**config.mk**
```make
export PLATFORM = asap7
export DESIGN_NAME = pipe_wb_stage
export DESIGN_NICKNAME = d
export VERILOG_FILES = /design/src/rtl/pipe_pkg.sv /design/src/rtl/pipe_wb_fwd_mux.sv /design/src/rtl/pipe_wb_stage.sv
export SDC_FILE = /design/constraint.sdc
export NUM_CORES = 1
export LEC_CHECK = 0
export BUFFER_PORTS_ARGS = -buffer_cell BUFx4_ASAP7_75t_R
export CORE_ASPECT_RATIO = 0.8
export CORE_MARGIN = 1.2
export CORE_UTILIZATION = 35
export CORNER = BC
export CTS_CLUSTER_DIAMETER = 50
export DETAILED_ROUTE_END_ITERATION = 7
export HOLD_SLACK_MARGIN = 10.0
export PLACE_DENSITY = 0.66
export SLEW_MARGIN = 20
export SYNTH_ARGS = -nofsm -noshare
export SYNTH_HDL_FRONTEND = slang
export SYNTH_HIERARCHICAL = 1
export SYNTH_MINIMUM_KEEP_SIZE = 0
export SYNTH_SLANG_ARGS = --single-unit
```
**constraint.sdc**
```tcl
# times in ps, capacitances in fF
create_clock -name clk -period 140 [get_ports clk]
set_input_delay 14 -clock clk [delete_from_list [all_inputs] [get_ports clk]]
set_output_delay 14 -clock clk [all_outputs]
set_load 3 [all_outputs]
```
**src/rtl/pipe_pkg.sv**
```systemverilog
// Shared types and default widths for the writeback pipeline stage.
package pipe_pkg;

    localparam int DEFAULT_DATA_BIT_WIDTH = 32;
    localparam int DEFAULT_REG_NO_WIDTH   = 4;

    typedef struct packed {
        logic [DEFAULT_DATA_BIT_WIDTH-1:0] data;
        logic [DEFAULT_REG_NO_WIDTH-1:0]   regNo;
        logic                              wrReg;
    } wb_entry_t;

    // Slot index of the entry 'offset' places younger than 'base' in a ring of 'depth'.
    function automatic int wrap_slot(input int base, input int offset, input int depth);
        return (base + offset) % depth;
    endfunction

endpackage

```
**src/rtl/pipe_wb_fwd_mux.sv**
```systemverilog
// Youngest-match forwarding select over the valid entries of the writeback ring.
module pipe_wb_fwd_mux
    import pipe_pkg::*;
#(
    parameter int DATA_BIT_WIDTH = DEFAULT_DATA_BIT_WIDTH,
    parameter int REG_NO_WIDTH   = DEFAULT_REG_NO_WIDTH,
    parameter logic [DATA_BIT_WIDTH-1:0] RESET_VALUE = '0,
    parameter int DEPTH          = 2,
    parameter int PTR_W          = (DEPTH > 1) ? $clog2(DEPTH) : 1,
    parameter int CNT_W          = $clog2(DEPTH + 1)
) (
    input  logic [DEPTH-1:0][DATA_BIT_WIDTH-1:0] data,
    input  logic [DEPTH-1:0][REG_NO_WIDTH-1:0]   reg_no,
    input  logic [DEPTH-1:0]                     wr_reg,
    input  logic [PTR_W-1:0]                     rd_ptr,
    input  logic [CNT_W-1:0]                     count,
    input  logic [REG_NO_WIDTH-1:0]              query,
    output logic                                 hit,
    output logic [DATA_BIT_WIDTH-1:0]            hit_data
);

    // Walk from oldest to youngest so the last match seen wins.
    always_comb begin
        hit      = 1'b0;
        hit_data = RESET_VALUE;
        for (int age = 0; age < DEPTH; age++) begin
            if (age < int'(count)
                && wr_reg[PTR_W'(wrap_slot(int'(rd_ptr), age, DEPTH))]
                && reg_no[PTR_W'(wrap_slot(int'(rd_ptr), age, DEPTH))] == query) begin
                hit      = 1'b1;
                hit_data = data[PTR_W'(wrap_slot(int'(rd_ptr), age, DEPTH))];
            end
        end
    end

endmodule

```
**src/rtl/pipe_wb_stage.sv**
```systemverilog
// Writeback buffer stage: DEPTH-entry in-order FIFO of {data, regNo, wrReg}.
// Optional forwarding lookup enabled by the PIPE_WB_STAGE_FWD_EN macro.
module pipe_wb_stage
    import pipe_pkg::*;
#(
    parameter int DATA_BIT_WIDTH = DEFAULT_DATA_BIT_WIDTH,
    parameter int REG_NO_WIDTH   = DEFAULT_REG_NO_WIDTH,
    parameter logic [DATA_BIT_WIDTH-1:0] RESET_VALUE = '0,
    parameter int DEPTH          = 2
) (
    input  logic                      clk,
    input  logic                      reset,
    input  logic                      inValid,
    output logic                      inReady,
    input  logic [DATA_BIT_WIDTH-1:0] wrRegDataIn,
    input  logic [REG_NO_WIDTH-1:0]   regWriteNoIn,
    input  logic                      wrRegIn,
    input  logic                      flush,
    output logic                      outValid,
    input  logic                      outReady,
    output logic [DATA_BIT_WIDTH-1:0] wrRegDataOut,
    output logic [REG_NO_WIDTH-1:0]   regWriteNoOut,
    output logic                      wrRegOut,
    input  logic [REG_NO_WIDTH-1:0]   fwdRegNo,
    output logic                      fwdHit,
    output logic [DATA_BIT_WIDTH-1:0] fwdData
);

    localparam int PTR_W = (DEPTH > 1) ? $clog2(DEPTH) : 1;
    localparam int CNT_W = $clog2(DEPTH + 1);
    localparam logic [CNT_W-1:0] FULL_COUNT = CNT_W'(DEPTH);
    localparam logic [PTR_W-1:0] LAST_PTR   = PTR_W'(DEPTH - 1);

    logic [DEPTH-1:0][DATA_BIT_WIDTH-1:0] data_q;
    logic [DEPTH-1:0][REG_NO_WIDTH-1:0]   reg_no_q;
    logic [DEPTH-1:0]                     wr_reg_q;
    logic [PTR_W-1:0]                     rd_ptr;
    logic [PTR_W-1:0]                     wr_ptr;
    logic [CNT_W-1:0]                     count;
    logic                                 push;
    logic                                 pop;

    function automatic logic [PTR_W-1:0] next_ptr(input logic [PTR_W-1:0] p);
        return (p == LAST_PTR) ? '0 : p + PTR_W'(1);
    endfunction

    // Ready depends only on registered count, so no path from outReady.
    assign inReady  = (count != FULL_COUNT);
    assign outValid = (count != '0);
    assign push     = inValid && inReady;
    assign pop      = outValid && outReady;

    always_ff @(posedge clk) begin
        if (!reset || flush) begin
            count  <= '0;
            rd_ptr <= '0;
            wr_ptr <= '0;
        end else begin
            if (push) begin
                wr_ptr <= next_ptr(wr_ptr);
            end
            if (pop) begin
                rd_ptr <= next_ptr(rd_ptr);
            end
            if (push && !pop) begin
                count <= count + CNT_W'(1);
            end else if (pop && !push) begin
                count <= count - CNT_W'(1);
            end
        end
    end

    always_ff @(posedge clk) begin
        if (push && reset && !flush) begin
            data_q[wr_ptr]   <= wrRegDataIn;
            reg_no_q[wr_ptr] <= regWriteNoIn;
            wr_reg_q[wr_ptr] <= wrRegIn;
        end
    end

    assign wrRegDataOut  = outValid ? data_q[rd_ptr]   : RESET_VALUE;
    assign regWriteNoOut = outValid ? reg_no_q[rd_ptr] : '0;
    assign wrRegOut      = outValid ? wr_reg_q[rd_ptr] : 1'b0;

`ifdef PIPE_WB_STAGE_FWD_EN
    pipe_wb_fwd_mux #(
        .DATA_BIT_WIDTH(DATA_BIT_WIDTH),
        .REG_NO_WIDTH  (REG_NO_WIDTH),
        .RESET_VALUE   (RESET_VALUE),
        .DEPTH         (DEPTH),
        .PTR_W         (PTR_W),
        .CNT_W         (CNT_W)
    ) fwd_mux (
        .data    (data_q),
        .reg_no  (reg_no_q),
        .wr_reg  (wr_reg_q),
        .rd_ptr  (rd_ptr),
        .count   (count),
        .query   (fwdRegNo),
        .hit     (fwdHit),
        .hit_data(fwdData)
    );
`else
    logic unused_fwd;
    assign unused_fwd = ^fwdRegNo;
    assign fwdHit     = 1'b0;
    assign fwdData    = RESET_VALUE;
`endif

endmodule

```
# --- After elaboration in Yosys (flattened, before gate mapping) ---
# Cells that the tools add are included.
classes:
  n_reduce_logical: 14
  mux: 22
  eq_ne: 1
  magnitude_cmp: 3
  addsub: 4
op_table:
  columns: ["operator", "count"]
  rows:
  - ["two-way mux 32 bit", 4]
  - ["bitwise mux 64 bit", 1]
  - ["demux 32 bit (select 1 bit)", 1]
  - ["two-way mux 4 bit", 4]
  - ["bitwise mux 8 bit", 1]
  - ["logical AND 1 bit", 7]
  - ["two-way mux 1 bit", 6]
  - ["demux 4 bit (select 1 bit)", 1]
  - ["logical NOT 1 bit", 4]
  - ["< comparator 1 x 2 -> 1 bit (second input constant)", 2]
  - ["two-way mux 2 bit", 2]
  - ["nonzero test 2 bit", 2]
  - ["adder 1 bit (second input constant)", 2]
  - ["adder 2 x 1 -> 2 bit (second input constant)", 1]
  - ["bitwise mux 2 bit", 1]
  - ["!= test 2 bit (second input constant)", 1]
  - ["subtractor 2 x 1 -> 2 bit (second input constant)", 1]
  - ["demux 1 bit (select 1 bit)", 1]
  - [">= comparator 1 bit (second input constant)", 1]
  - ["logical OR 1 bit", 1]
word_totals:
  input_bits: 46
  register_bits: 78

# --- Longest topological paths before layout ---
# Gate-level depths: netlist of the first run.
depth:
  depth_word: 6
  mapped_depth: 7
  depth_no_buf: 4

# --- Worst setup path after synthesis of the first run ---
# No wires, ideal clock.
synth_timing:
  path_type: "register to register"
  start: "register count[1]"
  end: "register data_q[32] in the netlist's numbering"
  t_required_ps: 124.9
  slack_ps: -15.4
  synth_period_minus_slack_ps: 155.4
  arrival_ps: 140.3
  stages_incl_launch_ff: 6
  setup_time_ps: 15.1
  path_cell_list: "DFFHQNx1 > INVx2 > AO21x2 > NOR2x2 > BUFx2 > OA21x2"
synth_between:
  elab_chain_cells: 4
synth_lines:
  columns: ["item", "line", "text"]
  rows:
  - ["start, declared", "pipe_wb_stage.sv:39", "logic [CNT_W-1:0] count;"]
  - ["start signal, assigned", "pipe_wb_stage.sv:66", "count <= count + CNT_W'(1);"]
  - ["start signal, assigned", "pipe_wb_stage.sv:68", "count <= count - CNT_W'(1);"]
  - ["!= test 2 bit", "pipe_wb_stage.sv:48", "assign inReady = (count != FULL_COUNT);"]
  - ["logical AND 1 bit", "pipe_wb_stage.sv:50", "assign push = inValid && inReady;"]
  - ["logical AND 1 bit (2 in a row)", "pipe_wb_stage.sv:74", "if (push && reset && !flush) begin"]
  - ["end signal, assigned by index", "pipe_wb_stage.sv:75", "data_q[wr_ptr] <= wrRegDataIn;"]
  - ["end, declared", "pipe_wb_stage.sv:34", "logic [DEPTH-1:0][DATA_BIT_WIDTH-1:0] data_q;"]
# No other way between the ends.
# A chain may end at the register's enable or synchronous reset.

# --- Final worst setup path of the first run ---
layout_timing:
  start: "register rd_ptr"
  end: "output port wrRegDataOut[27]"
layout_between:
  elab_chain_cells: 3
layout_lines:
  columns: ["item", "line", "text"]
  rows:
  - ["start, declared", "pipe_wb_stage.sv:37", "logic [PTR_W-1:0] rd_ptr;"]
  - ["start signal, assigned", "pipe_wb_stage.sv:63", "rd_ptr <= next_ptr(rd_ptr);"]
  - ["two-way mux 32 bit (implied by the code) (2 in a row)", "pipe_wb_stage.sv:81", "assign wrRegDataOut = outValid ? data_q[rd_ptr] : RESET_VALUE;"]
  - ["two-way mux 32 bit", "pipe_wb_stage.sv:81", null]
  - ["end, declared", "pipe_wb_stage.sv:21", "output logic [DATA_BIT_WIDTH-1:0] wrRegDataOut,"]
# No other way between the ends. The select of a mux whose other input is x is not followed.

==> out/qor.log, run 1 <==
INFO  status         outcome=finished with violations
INFO  status         failing_checks=setup timing
INFO  timing         setup_repair_after_global_routing_missed_its_margin=true
INFO  cells_and_area synthToLayoutAreaGrowth=41.5%
INFO  die            die_h=13.8um
INFO  cells_and_area final_common_cell=BUFx2_ASAP7_75t_R
INFO  timing         final_hold_viol_count=0
INFO  timing         report.final.slew_viol_count=0
INFO  setup_path     timing.critical_path.fanout_max=7
INFO  cells_and_area num_antenna_cells=0
INFO  route          m3RoutedLength=628um
INFO  die            io_pins=118
INFO  synth          synth_fa_ha_area_share=0%
INFO  die            floorplan.initialDensity=36.2%
INFO  timing         worstMarginPinSlew=39.6ps
INFO  timing         final_min_period_over_clock_period=145%
INFO  setup_path     worst_setup_path_start_kind=register
INFO  global_route   vias_in_the_first_global_route=4472
INFO  setup_path     type_of_the_setup_path_with_the_least_slack=register to output pin
INFO  synth          synth_cell_type_count=27
INFO  setup_path     regToRegSetupSlack=-40ps
INFO  synth          synth.avg_cell_area=0.120um^2
INFO  setup_path     critical_path_required=126ps
INFO  timing         worst_slack_setup_final=-63.4ps
INFO  synth          synth_area=57.0um^2
INFO  run            number_of_violations_of_the_max_capacitance_limit=0
INFO  synth          synth-simple-area-share=20.0%
INFO  route          num_vias=4734
INFO  synth          synth-warning-count=32
INFO  placement      dp_slack=-16.2ps
INFO  power_and_ir_drop power.internal=0.00194W
INFO  power_and_ir_drop share_seq_of_total_power=46.2%
INFO  placement      place_hpwl=919um
INFO  cts            cts-buffers-inserted=9
INFO  synth          synth_comb_area_leader=compound AO/OA/AOI/OAI gates
INFO  route          drt.antenna.violating_nets=0
INFO  cts            cts_max_level=3
INFO  power_and_ir_drop sw_frac_of_total=27.9%
INFO  cts            clk_pin_slew=20ps
INFO  setup_path     r2r_start=count[0]
INFO  route          totalWireLength=1410um
INFO  route          m4_wirelength=152um
INFO  power_and_ir_drop switching_power=0.000754W
INFO  power_and_ir_drop design_power_total=0.00270W
INFO  placement      numPortBuffers=80
INFO  route          number_of_drc_violations_after_detailed_routing_iteration_0=85
INFO  die            std_cell_rows=41
INFO  cts            clock_latency=48ps
INFO  cts            cts_root_buffer=BUFx4_ASAP7_75t_R
INFO  worst_hold_path min_delay_path_depth=4
INFO  timing         slew-limit-headroom=87.6%
INFO  cells_and_area final_nets=706
INFO  synth          synth-compound-area-share=21.9%
INFO  route          viasPerCell=6.34
INFO  die            die_w=16.7um
INFO  power_and_ir_drop leakagePower=58.7nW
INFO  setup_path     regToRegEndpoint=wr_ptr
INFO  cts            tritoncts=done
INFO  timing         final.min_clock_period=203ps
INFO  global_route   grt_remaining_overflow=0
INFO  timing         achievable-frequency=4.92GHz
INFO  power_and_ir_drop clock_power_share=26.8%
INFO  timing         hold_ws=11.4ps
INFO  route          drc=0
INFO  timing         finalClockSkew=2.90ps
INFO  route          drt_m2_wl=573um
INFO  global_route   grt_pass1_wl=2150um
INFO  cells_and_area layoutNonFillerInstCount=747
INFO  placement      dpl_cells=626
INFO  power_and_ir_drop power.density_cell_area=33500nW/um^2
INFO  cells_and_area layout_common_cells=80 x BUFx2_ASAP7_75t_R, 77 x INVx1_ASAP7_75t_R, 75 x DFFHQNx1_ASAP7_75t_R
INFO  placement      postPlaceCellArea=65.7um^2
INFO  cells_and_area final_layout_size_suffix_gt1_share=54.1%
INFO  placement      place.gp.congestion=0.541
INFO  synth          postSynthCellCount=474
INFO  cells_and_area design_area=80.6um^2
INFO  setup_path     cp-end-kind=output pin
INFO  timing         setup_violations=116
INFO  power_and_ir_drop peakVddDrop=13400uV
INFO  power_and_ir_drop share_comb_of_total_power=27.0%
INFO  setup_path     arrival_time_worst_endpoint=189ps
INFO  die            die-area=230um^2
INFO  synth          seq_area_frac_synth=39.9%
INFO  route          post_drt_wl_per_cell=1.89um
INFO  die            core_area=157um^2
INFO  synth          synth_seq_cells=78
INFO  cts            clockBufferDepth=2
INFO  cts            clock_sink_count=78
INFO  route          detailedRoute.firstPassIterationCount=3
INFO  worst_hold_path whs_endpoint=data_q[43]
INFO  worst_hold_path timing.hold.worst.start=wrRegDataIn[11]
INFO  synth          post_synthesis_xor_xnor_area_fraction=0.282%
INFO  global_route   grt_usage=7.09%
INFO  global_route   grt_start_max_net_pins=31
INFO  setup_path     r2r_cells=8
INFO  worst_hold_path hold_path_class=input port to register
==> synthesized netlist by cell type, drive strengths merged <==
| library cell | n | area share [%] |
|---|---|---|
| OA21 | 39 | 7.0 |
| BUF | 68 | 12 |
| AND4 | 1 | 0.20 |
| NOR2 | 2 | 0.41 |
| OA211 | 38 | 7.8 |
| AND2 | 6 | 0.92 |
| OR3 | 39 | 6.0 |
| AOI21 | 1 | 0.20 |
| TIELO | 1 | 0.077 |
| AND3 | 40 | 6.2 |
| XNOR2 | 1 | 0.28 |
| AO21 | 39 | 6.7 |
| AO221 | 1 | 0.28 |
| NAND2 | 40 | 6.2 |
| DFFHQN | 78 | 40 |
| INV | 80 | 6.3 |
==> worst max-delay path, cell delays in order (launching register included) <==
cell and delay, ps:
DFFHQNx2_ASAP7_75t_R 54, BUFx6f_ASAP7_75t_R 20, BUFx12f_ASAP7_75t_R 15, NAND2x1_ASAP7_75t_R 8
OA211x2_ASAP7_75t_R 28, BUFx6f_ASAP7_75t_R 14
==> power by group through the flow <==
stage          combinational [W]  clock, W  sequential [W]
2_1_floorplan           0.000520         0         0.00126
3_3_place_gp            0.000611         0         0.00127
3_5_place_dp            0.000615         0         0.00127
4_1_cts                 0.000686  0.000729         0.00124
5_1_grt                 0.000761  0.000757         0.00126
6_report                0.000728  0.000722         0.00125
==> metrics by stage <==
stage | setup TNS (ps) | utilization (%)
final | -4935 | 51.3
after global routing | -5344 | 51.3
after CTS | -4660 | 48.8
after detailed placement | -1202 | 41.8
after global placement | -1022 | 41.8
after floorplan | -751 | -
==> how the worst max path moves through the flow <==
| stage | cells past startpoint | from | end | slack, ps |
|---|---|---|---|---|
| floorplan | 6 | count[1] | data_q[32] | -13 |
| global placement | 5 | count[0] | wr_ptr | -14 |
| detailed placement | 4 | count[0] | wrRegDataOut[27] | -16 |
| CTS | 4 | rd_ptr | wrRegDataOut[27] | -62 |
| global route | 5 | rd_ptr | wrRegDataOut[27] | -69 |
| finish | 5 | rd_ptr | wrRegDataOut[27] | -63 |
==> flip-flops by register name, indices dropped and copies added (netlist names) <==
signal    count
rd_ptr        1
wr_ptr        1
count         2
wr_reg_q      2
reg_no_q      8
data_q       64
==> layer usage <==
layer / track usage [%] / vias up / part of all wire [%]
M5: 2.15 / 0 / 4.0
M7: 0 / - / 0
M6: 0 / 0 / 0
M1: - / 1854 / -
M4: 2.77 / 57 / 11
M2: 16.5 / 2484 / 41
M3: 13.3 / 339 / 44
==> kinds of logic after synthesis <==
logic type | Yosys count
buffers and inverters | 148
AOI/OAI and AO/OA | 118
and+or+nand+nor | 128
DFF | 78
other | 1
xor gates and xnor gates | 1
==> cell type report <==
type | instances | area, um^2
sequential | 78 | 22.8
multi-input combinational | 247 | 24.8
clock inverter | 5 | 0.744
tie | 33 | 1.44
timing repair buffer | 211 | 23.1
fill | 782 | 76.6
clock buffer | 11 | 1.79
inverter | 80 | 3.60
tap | 82 | 2.39
==> repair_timing <==
item	in CTS	in global routing
resized for setup	48	96
hold buffers	80	0
pin swaps	32	34
hold endpoints to repair	78	0
setup endpoints to repair	114	116
cloned	9	6
setup buffers	8	4
No activity file was read; power rests on OpenSTA's default activity.
==> run 2, diff against run 1 <==
--- a/config.mk
+++ b/config.mk
@@ -5,6 +5,7 @@
 export SDC_FILE = /design/constraint.sdc
 export NUM_CORES = 1
 export LEC_CHECK = 0
+export ABC_AREA = 1
 export BUFFER_PORTS_ARGS = -buffer_cell BUFx4_ASAP7_75t_R
 export CORE_ASPECT_RATIO = 0.8
 export CORE_MARGIN = 1.2
@@ -13,7 +14,7 @@
 export CTS_CLUSTER_DIAMETER = 50
 export DETAILED_ROUTE_END_ITERATION = 7
 export HOLD_SLACK_MARGIN = 10.0
-export PLACE_DENSITY = 0.66
+export PLACE_DENSITY = 0.55
 export SLEW_MARGIN = 20
 export SYNTH_ARGS = -nofsm -noshare
 export SYNTH_HDL_FRONTEND = slang
==> out/qor.log, run 2 <==
INFO  status         failing_checks=setup timing [unchanged]
INFO  synth          ys_top_cells_by_area=DFFHQNx1_ASAP7_75t_R 35%, OAI21x1_ASAP7_75t_R 14%, OA21x2_ASAP7_75t_R 12% [was DFFHQNx1_ASAP7_75t_R 40%, OA211x2_ASAP7_75t_R 7.8%, OA21x2_ASAP7_75t_R 7.0%]
INFO  die            die_w=17.7um [was 16.7 um]
INFO  synth          synth-compound-area-share=32.6% [was 21.9%]
INFO  timing         final.min_clock_period=201ps [was 203 ps]
INFO  synth          post-synth-top-count-cell=INVx1_ASAP7_75t_R [was DFFHQNx1_ASAP7_75t_R]
INFO  timing         setup_violations=116 [unchanged]
INFO  global_route   vias_in_the_first_global_route=5205 [was 4472]
INFO  route          number_of_drc_violations_after_detailed_routing_iteration_0=37 [was 85]
INFO  route          viasPerCell=5.87 [was 6.34]
INFO  synth          synth_seq_cells=78 [unchanged]
INFO  setup_path     critical_path_required=126ps [about the same]
INFO  power_and_ir_drop power.density_cell_area=27600nW/um^2 [was 33500 nW/um^2]
INFO  cells_and_area final_nets=851 [was 706]
INFO  worst_hold_path hold_path_class=input port to register [unchanged]
INFO  synth          synth_fa_ha_area_share=0% [unchanged]
INFO  setup_path     timing.critical_path.fanout_max=5 [was 7]
INFO  die            die_h=14.7um [was 13.8 um]
INFO  status         outcome=finished with violations [unchanged]
INFO  placement      numPortBuffers=80 [unchanged]
INFO  synth          postSynthCellCount=552 [was 474]
INFO  cells_and_area synthToLayoutAreaGrowth=54.6% [was 41.5%]
INFO  die            std_cell_rows=44 [was 41]
INFO  placement      dp_slack=-20.8ps [was -16.2 ps]
INFO  setup_path     timing.critical_path.buf_inv=2 [was 3]
INFO  route          num_vias=5267 [was 4734]
INFO  timing         final_hold_viol_count=0 [unchanged]
INFO  route          detailedRoute.firstPassIterationCount=4 [was 3]
INFO  synth          synth_comb_area_leader=compound AO/OA/AOI/OAI gates [unchanged]
INFO  cells_and_area largest_register=data_q [unchanged]
INFO  timing         final_min_period_over_clock_period=144% [was 145%]
INFO  synth          synth.avg_cell_area=0.119um^2 [was 0.120 um^2]
INFO  placement      place_hpwl=1050um [was 919 um]
INFO  die            core_area=182um^2 [was 157 um^2]
INFO  cts            tritoncts=done [unchanged]
INFO  power_and_ir_drop peakVddDrop=9580uV [was 13400 uV]
INFO  power_and_ir_drop sw_frac_of_total=31.7% [was 27.9%]
INFO  cts            cts_root_buffer=BUFx4_ASAP7_75t_R [unchanged]
INFO  power_and_ir_drop design_power_total=0.00281W [was 0.00270 W]
INFO  setup_path     path_delay_family=flip-flops [unchanged]
INFO  die            die-area=260um^2 [was 230 um^2]
INFO  cts            clockBufferDepth=2 [unchanged]
INFO  cells_and_area final_layout_size_suffix_gt1_share=52.7% [was 54.1%]
INFO  global_route   grt_start_max_net_pins=30 [was 31]
INFO  synth          post_synth_top_cells=116 x INVx1_ASAP7_75t_R, 79 x OAI21x1_ASAP7_75t_R, 78 x DFFHQNx1_ASAP7_75t_R, 75 x OA21x2_ASAP7_75t_R, 52 x BUFx2_ASAP7_75t_R [was 78 x DFFHQNx1_ASAP7_75t_R, 77 x INVx1_ASAP7_75t_R, 48 x BUFx2_ASAP7_75t_R]
INFO  route          post_drt_wl_per_cell=1.76um [was 1.89 um]
INFO  power_and_ir_drop share_seq_of_total_power=41.2% [was 46.2%]
INFO  timing         achievable-frequency=4.97GHz [was 4.92 GHz]
INFO  synth          synth_area=65.9um^2 [was 57.0 um^2]
INFO  timing         finalClockSkew=3.00ps [was 2.90 ps]
INFO  synth          synth-simple-area-share=15.9% [was 20.0%]
INFO  global_route   grt_pass1_wl=2540um [was 2150 um]
INFO  run            number_of_violations_of_the_max_capacitance_limit=0 [unchanged]
INFO  cells_and_area largest_register_ffs=64 [unchanged]
INFO  power_and_ir_drop power.internal=0.00192W [was 0.00194 W]
INFO  cts            clock_sink_count=78 [unchanged]
INFO  setup_path     arrival_time_worst_endpoint=187ps [was 189 ps]
INFO  global_route   grt_remaining_overflow=0 [unchanged]
INFO  setup_path     critical_path.cell_chain=NAND2x2 > BUFx3 > OA21x2 > OA21x2 > BUFx4 [was BUFx6f > BUFx12f > NAND2x1 > OA211x2 > BUFx6f]
INFO  timing         worst_slack_setup_final=-61.1ps [was -63.4 ps]
INFO  synth          post_synthesis_xor_xnor_area_fraction=0% [was 0.282%]
INFO  synth          area_share_of_the_leading_cell_type_in_the_synthesized_netlist=34.5% [was 39.9%]
INFO  route          drc=0 [unchanged]
INFO  placement      place.gp.congestion=0.539 [was 0.541]
INFO  setup_path     cp_slowest_cell=DFFHQNx2_ASAP7_75t_R [unchanged]
INFO  setup_path     max_stage_delay=48ps [was 54 ps]
INFO  power_and_ir_drop switching_power=0.000892W [was 0.000754 W]
INFO  power_and_ir_drop share_comb_of_total_power=35.9% [was 27.0%]
INFO  synth          synth_flop_cell=DFFHQNx1_ASAP7_75t_R [unchanged]
INFO  timing         worstMarginPinSlew=91.3ps [was 39.6 ps]
INFO  global_route   grt_usage=7.59% [was 7.09%]
INFO  cts            clk_pin_slew=19ps [was 20 ps]
INFO  setup_path     regToRegSetupSlack=-44ps [was -40 ps]
INFO  synth          synth_cell_type_count=18 [was 27]
INFO  power_and_ir_drop leakagePower=65.4nW [was 58.7 nW]
INFO  timing         report.final.slew_viol_count=0 [unchanged]
INFO  route          totalWireLength=1580um [was 1410 um]
INFO  setup_path     cell_repeated_most_along_the_worst_path=OA21x2_ASAP7_75t_R [was BUFx6f_ASAP7_75t_R]
INFO  timing         slew-limit-headroom=71.5% [was 87.6%]
INFO  cts            cts_max_level=3 [unchanged]
INFO  setup_path     cp-end-kind=output pin [unchanged]
INFO  synth          synth-warning-count=32 [unchanged]
INFO  cells_and_area largest_registers=data_q (64), reg_no_q (8) [unchanged]
INFO  timing         setup_repair_after_global_routing_missed_its_margin=true [unchanged]
INFO  cells_and_area final_common_cell=BUFx2_ASAP7_75t_R [unchanged]
INFO  cts            cts-buffers-inserted=9 [unchanged]
INFO  die            io_pins=118 [unchanged]
INFO  setup_path     worst_setup_path_start_kind=register [unchanged]
INFO  die            floorplan.initialDensity=36.3% [was 36.2%]
INFO  cells_and_area num_antenna_cells=0 [unchanged]
INFO  setup_path     type_of_the_setup_path_with_the_least_slack=register to output pin [unchanged]
INFO  cts            clock_latency=48ps [about the same]
INFO  cells_and_area layout_common_cells=137 x BUFx2_ASAP7_75t_R, 113 x INVx1_ASAP7_75t_R, 79 x OAI21x1_ASAP7_75t_R [was 80 x BUFx2_ASAP7_75t_R, 77 x INVx1_ASAP7_75t_R, 75 x DFFHQNx1_ASAP7_75t_R]
INFO  power_and_ir_drop clock_power_share=22.9% [was 26.8%]
INFO  synth          post_synth_top_area_cell=DFFHQNx1_ASAP7_75t_R [unchanged]
INFO  synth          post_synthesis_async_set_or_reset_flop_share=0% [unchanged]
INFO  synth          seq_area_frac_synth=34.5% [was 39.9%]
INFO  route          drt.antenna.violating_nets=0 [unchanged]
## run 2: cell count changes after synthesis, sizes merged, moves of 5 or more
cell,before,now
INV,80,118
NAND2,40,6
BUF,68,73
NOR2,2,42
AND3,40,0
NOR3,0,37
OA211,38,0
OA21,39,75
OR3,39,0
OAI21,0,79
AOI21,1,39
AO21,39,1
## run 2: path summary, 6_finish.rpt
check,startpoint,end,cells after the start
max,count[1],wrRegDataOut[15],5
min,wrRegDataIn[1],data_q[1],5
max reg2reg,count[1],data_q[6],7
min reg2reg,data_q[58],data_q[58],3
## run 2: power by group through the flow
| stage | sequential [W] | combinational, W | clock [W] |
|---|---|---|---|
| 2_1_floorplan | 0.00118 | 0.000644 | 0 |
| 3_3_place_gp | 0.00119 | 0.000775 | 0 |
| 3_5_place_dp | 0.00119 | 0.000784 | 0 |
| 4_1_cts | 0.00116 | 0.000983 | 0.000655 |
| 5_1_grt | 0.00116 | 0.00106 | 0.000677 |
| 6_report | 0.00116 | 0.00101 | 0.000644 |
## run 2: cell type report
cell class	count	area, um^2
inverters	118	5.37
repair buffers	283	30.5
tie cells	33	1.44
flip-flops and latches	78	22.8
well taps	88	2.57
multi-input cells	282	37.3
clock inverters	1	0.0729
fillers	880	79.7
clock buffers	15	1.92
## run 2: worst min-delay path, cell delays in order
cell,delay [ps]
BUFx2_ASAP7_75t_R,10
BUFx4_ASAP7_75t_R,17
BUFx2_ASAP7_75t_R,16
NOR3x2_ASAP7_75t_R,9
NOR2x1_ASAP7_75t_R,6
## run 2: timing repair
| item | CTS | global route |
|---|---|---|
| hold endpoints to repair | 77 | 9 |
| setup buffers | 10 | 7 |
| pin swaps | 87 | 7 |
| gates resized for setup | 150 | 31 |
| hold buffers | 127 | 9 |
| setup endpoints to repair | 115 | 116 |
| cloned | 5 | 3 |
## run 2: logic make-up after synthesis
kind of cell | after synthesis
DFF | 78
and+or+nand+nor | 88
AOI/OAI and AO/OA | 194
other | 1
buffers and inverters | 191
## run 2: routing by layer
layer	global-route usage, %	wire (um)	vias up
M1	-	-	2134
M2	16.9	662	2820
M3	14.9	738	238
M4	2.62	111	75
M5	2.42	65	0
M6	0	0	0
M7	0	0	-
## run 2: stage by stage
stage | setup TNS [ps] | hold slack, ps | utilization, % | cells | cell area, um^2
final | -5193 | 12.6 | 56.1 | 898 | 102
after global placement | -1537 | 34.7 | 42.7 | 722 | 77.5
after CTS | -4276 | 10.0 | 54.3 | 880 | 98.5
after detailed placement | -1647 | 35.0 | 42.7 | 722 | 77.5
after floorplan | -1216 | 15.3 | - | 584 | 68.6
after global routing | -5821 | 10.0 | 56.1 | 898 | 102
==> run 3, diff against run 2 <==
--- a/config.mk
+++ b/config.mk
@@ -11,6 +11,7 @@
 export CORE_MARGIN = 1.2
 export CORE_UTILIZATION = 35
 export CORNER = BC
+export CTS_BUF_LIST = BUFx4_ASAP7_75t_R
 export CTS_CLUSTER_DIAMETER = 50
 export DETAILED_ROUTE_END_ITERATION = 7
 export HOLD_SLACK_MARGIN = 10.0
==> out/qor.log, run 3 (synthesis gave the netlist of run 2 again) <==
INFO  status         outcome=finished with violations [unchanged]
INFO  status         failing_checks=setup timing [unchanged]
INFO  timing         finalSetupTns=-5213ps [was -5193 ps]
INFO  power_and_ir_drop share_seq_of_total_power=43.8% [was 41.2%]
INFO  route          detailedRoute.firstPassIterationCount=2 [was 4]
INFO  cts            cts_max_level=3 [unchanged]
INFO  cells_and_area layout_common_cells=123 x BUFx2_ASAP7_75t_R, 113 x INVx1_ASAP7_75t_R, 79 x OAI21x1_ASAP7_75t_R [was 137 x BUFx2_ASAP7_75t_R, 113 x INVx1_ASAP7_75t_R, 79 x OAI21x1_ASAP7_75t_R]
INFO  power_and_ir_drop share_comb_of_total_power=37.9% [was 35.9%]
INFO  placement      place.gp.congestion=0.539 [unchanged]
INFO  power_and_ir_drop clock_power_share=18.4% [was 22.9%]
INFO  route          post_drt_wl_per_cell=1.76um [about the same]
INFO  timing         finalClockSkew=3.33ps [was 3.00 ps]
INFO  timing         final.min_clock_period=201ps [about the same]
INFO  global_route   grt_remaining_overflow=0 [unchanged]
INFO  global_route   grt_usage=7.45% [was 7.59%]
INFO  cts            clockBufferDepth=2 [unchanged]
INFO  cells_and_area final_layout_size_suffix_gt1_share=51.9% [was 52.7%]
INFO  setup_path     critical_path_required=126ps [about the same]
INFO  timing         final_hold_viol_count=0 [unchanged]
INFO  global_route   grt_use_m4=2.65% [was 2.62%]
INFO  cells_and_area design_area=101um^2 [was 102 um^2]
INFO  run            number_of_violations_of_the_max_capacitance_limit=0 [unchanged]
INFO  setup_path     timing.critical_path.fanout_max=5 [unchanged]
INFO  setup_path     regToRegEndpoint=data_q[6] [unchanged]
INFO  setup_path     cp-end-kind=output pin [unchanged]
INFO  global_route   groute.layer.m2.usage=16.7% [was 16.9%]
INFO  global_route   grt.m3_usage=14.6% [was 14.9%]
INFO  cells_and_area synthToLayoutAreaGrowth=52.6% [was 54.6%]
INFO  timing         slew-limit-headroom=73.2% [was 71.5%]
INFO  timing         report.final.slew_viol_count=0 [unchanged]
INFO  cells_and_area largest_register_ffs=64 [unchanged]
INFO  setup_path     worstSetupEndpoint=wrRegDataOut[15] [unchanged]
INFO  timing         setup_violations=116 [unchanged]
INFO  cts            cts-buffers-inserted=9 [unchanged]
INFO  cts            clock_sink_count=78 [unchanged]
INFO  die            io_pins=118 [unchanged]
INFO  die            die_w=17.7um [unchanged]
INFO  placement      numPortBuffers=80 [unchanged]
INFO  cells_and_area final_nets=838 [was 851]
INFO  cts            cts_root_buffer=BUFx4_ASAP7_75t_R [unchanged]
INFO  die            floorplan.initialDensity=36.3% [unchanged]
INFO  power_and_ir_drop switching_power=0.000889W [was 0.000892 W]
INFO  power_and_ir_drop design_power_total=0.00264W [was 0.00281 W]
INFO  placement      postPlaceCellArea=77.5um^2 [unchanged]
INFO  power_and_ir_drop leakagePower=64.4nW [was 65.4 nW]
INFO  cts            clk_pin_slew=19ps [about the same]
INFO  die            die_h=14.7um [unchanged]
INFO  cells_and_area largest_register=data_q [unchanged]
INFO  timing         setup_repair_after_global_routing_missed_its_margin=true [unchanged]
INFO  setup_path     type_of_the_setup_path_with_the_least_slack=register to output pin [unchanged]
INFO  power_and_ir_drop power.internal=0.00175W [was 0.00192 W]
INFO  cts            tritoncts=done [unchanged]
INFO  route          drt.antenna.violating_nets=0 [unchanged]
INFO  die            core_area=182um^2 [unchanged]
INFO  setup_path     crit_path_start=count[1] [unchanged]
INFO  timing         final_min_period_over_clock_period=144% [about the same]
INFO  timing         achievable-frequency=4.97GHz [about the same]
INFO  power_and_ir_drop power.density_cell_area=26300nW/um^2 [was 27600 nW/um^2]
INFO  global_route   vias_in_the_first_global_route=5132 [was 5205]
INFO  global_route   grt_pass1_wl=2500um [was 2540 um]
INFO  cts            clock_latency=48ps [about the same]
INFO  timing         worstMarginPinSlew=85.9ps [was 91.3 ps]
INFO  power_and_ir_drop peakVddDrop=7960uV [was 9580 uV]
INFO  route          number_of_drc_violations_after_detailed_routing_iteration_0=43 [was 37]
INFO  power_and_ir_drop sw_frac_of_total=33.6% [was 31.7%]
INFO  cells_and_area largest_registers=data_q (64), reg_no_q (8) [unchanged]
INFO  setup_path     arrival_time_worst_endpoint=187ps [about the same]
INFO  global_route   grt_start_max_net_pins=30 [unchanged]
INFO  route          totalWireLength=1560um [was 1580 um]
INFO  route          drc=0 [unchanged]
INFO  die            std_cell_rows=44 [unchanged]
INFO  worst_hold_path hold_path_class=input port to register [unchanged]
INFO  placement      place_hpwl=1050um [unchanged]
INFO  global_route   globalRoute.busiestLayer=M2 [unchanged]
INFO  route          num_vias=5247 [was 5267]
INFO  cells_and_area final_core_util=55.4% [was 56.1%]
INFO  route          viasPerCell=5.93 [was 5.87]
INFO  setup_path     worst_setup_path_start_kind=register [unchanged]
INFO  worst_hold_path timing.hold.worst.start=inValid [was wrRegDataIn[1]]
INFO  setup_path     r2r_start=count[1] [unchanged]
INFO  cells_and_area num_antenna_cells=0 [unchanged]
INFO  setup_path     r2r_cells=7 [unchanged]
INFO  die            die-area=260um^2 [unchanged]
INFO  cells_and_area final_common_cell=BUFx2_ASAP7_75t_R [unchanged]
INFO  timing         worst_slack_setup_final=-61.1ps [about the same]
INFO  setup_path     regToRegSetupSlack=-45ps [was -44 ps]
## run 3: power groups by stage
stage	sequential, W	clock [W]	combinational [W]
after global routing	0.00116	0.000518	0.00105
after global placement	0.00119	0	0.000775
after detailed placement	0.00119	0	0.000784
after CTS	0.00116	0.000497	0.000975
final	0.00116	0.000486	0.00100
after floorplan	0.00118	0	0.000644
## run 3: repair_timing
item | 4_1_cts | 5_1_grt
setup buffers | 10 | 6
endpoints found under the hold margin | 77 | 9
pin swaps | 87 | 11
hold buffers | 114 | 9
setup endpoints to repair | 115 | 116
gates cloned | 5 | 3
gates resized for setup | 150 | 33
## run 3: worst min-delay path by stage
| stage | end | slack (ps) | cells past startpoint |
|---|---|---|---|
| floorplan | data_q[32] | 15 | 2 |
| CTS | data_q[61] | 10 | 5 |
| detailed placement | data_q[34] | 35 | 3 |
| global route | data_q[57] | 10 | 5 |
| global placement | data_q[43] | 35 | 3 |
| finish | count[0] | 12 | 5 |
## run 3: layout make-up
class	instances	area [um^2]
sequential	78	22.8
tie	33	1.44
inverter	118	5.37
multi-input combinational	282	37.3
tap	88	2.57
clock inverter	6	0.365
clock buffer	10	1.02
timing repair buffer	270	29.8
fill	884	81.0
## run 3: routing by layer
layer,routed length [um],vias to the layer above
M1,-,2110
M2,648,2825
M3,726,239
M4,117,73
M5,65,0
M6,0,0
M7,0,-
## run 3: worst max-delay path, stage by stage, from the launching register on
cell,delay (ps)
DFFHQNx2_ASAP7_75t_R,49
NAND2x2_ASAP7_75t_R,18
BUFx3_ASAP7_75t_R,20
OA21x2_ASAP7_75t_R,17
OA21x2_ASAP7_75t_R,15
BUFx4_ASAP7_75t_R,19
## run 3: metrics by stage
stage,setup WS [ps],cells,hold WS [ps]
after floorplan,-17.6,584,15.3
after global placement,-19.7,722,34.7
after detailed placement,-20.8,722,35.0
after CTS,-62.8,867,10.0
after global routing,-67.7,885,10.4
final,-61.1,885,11.6
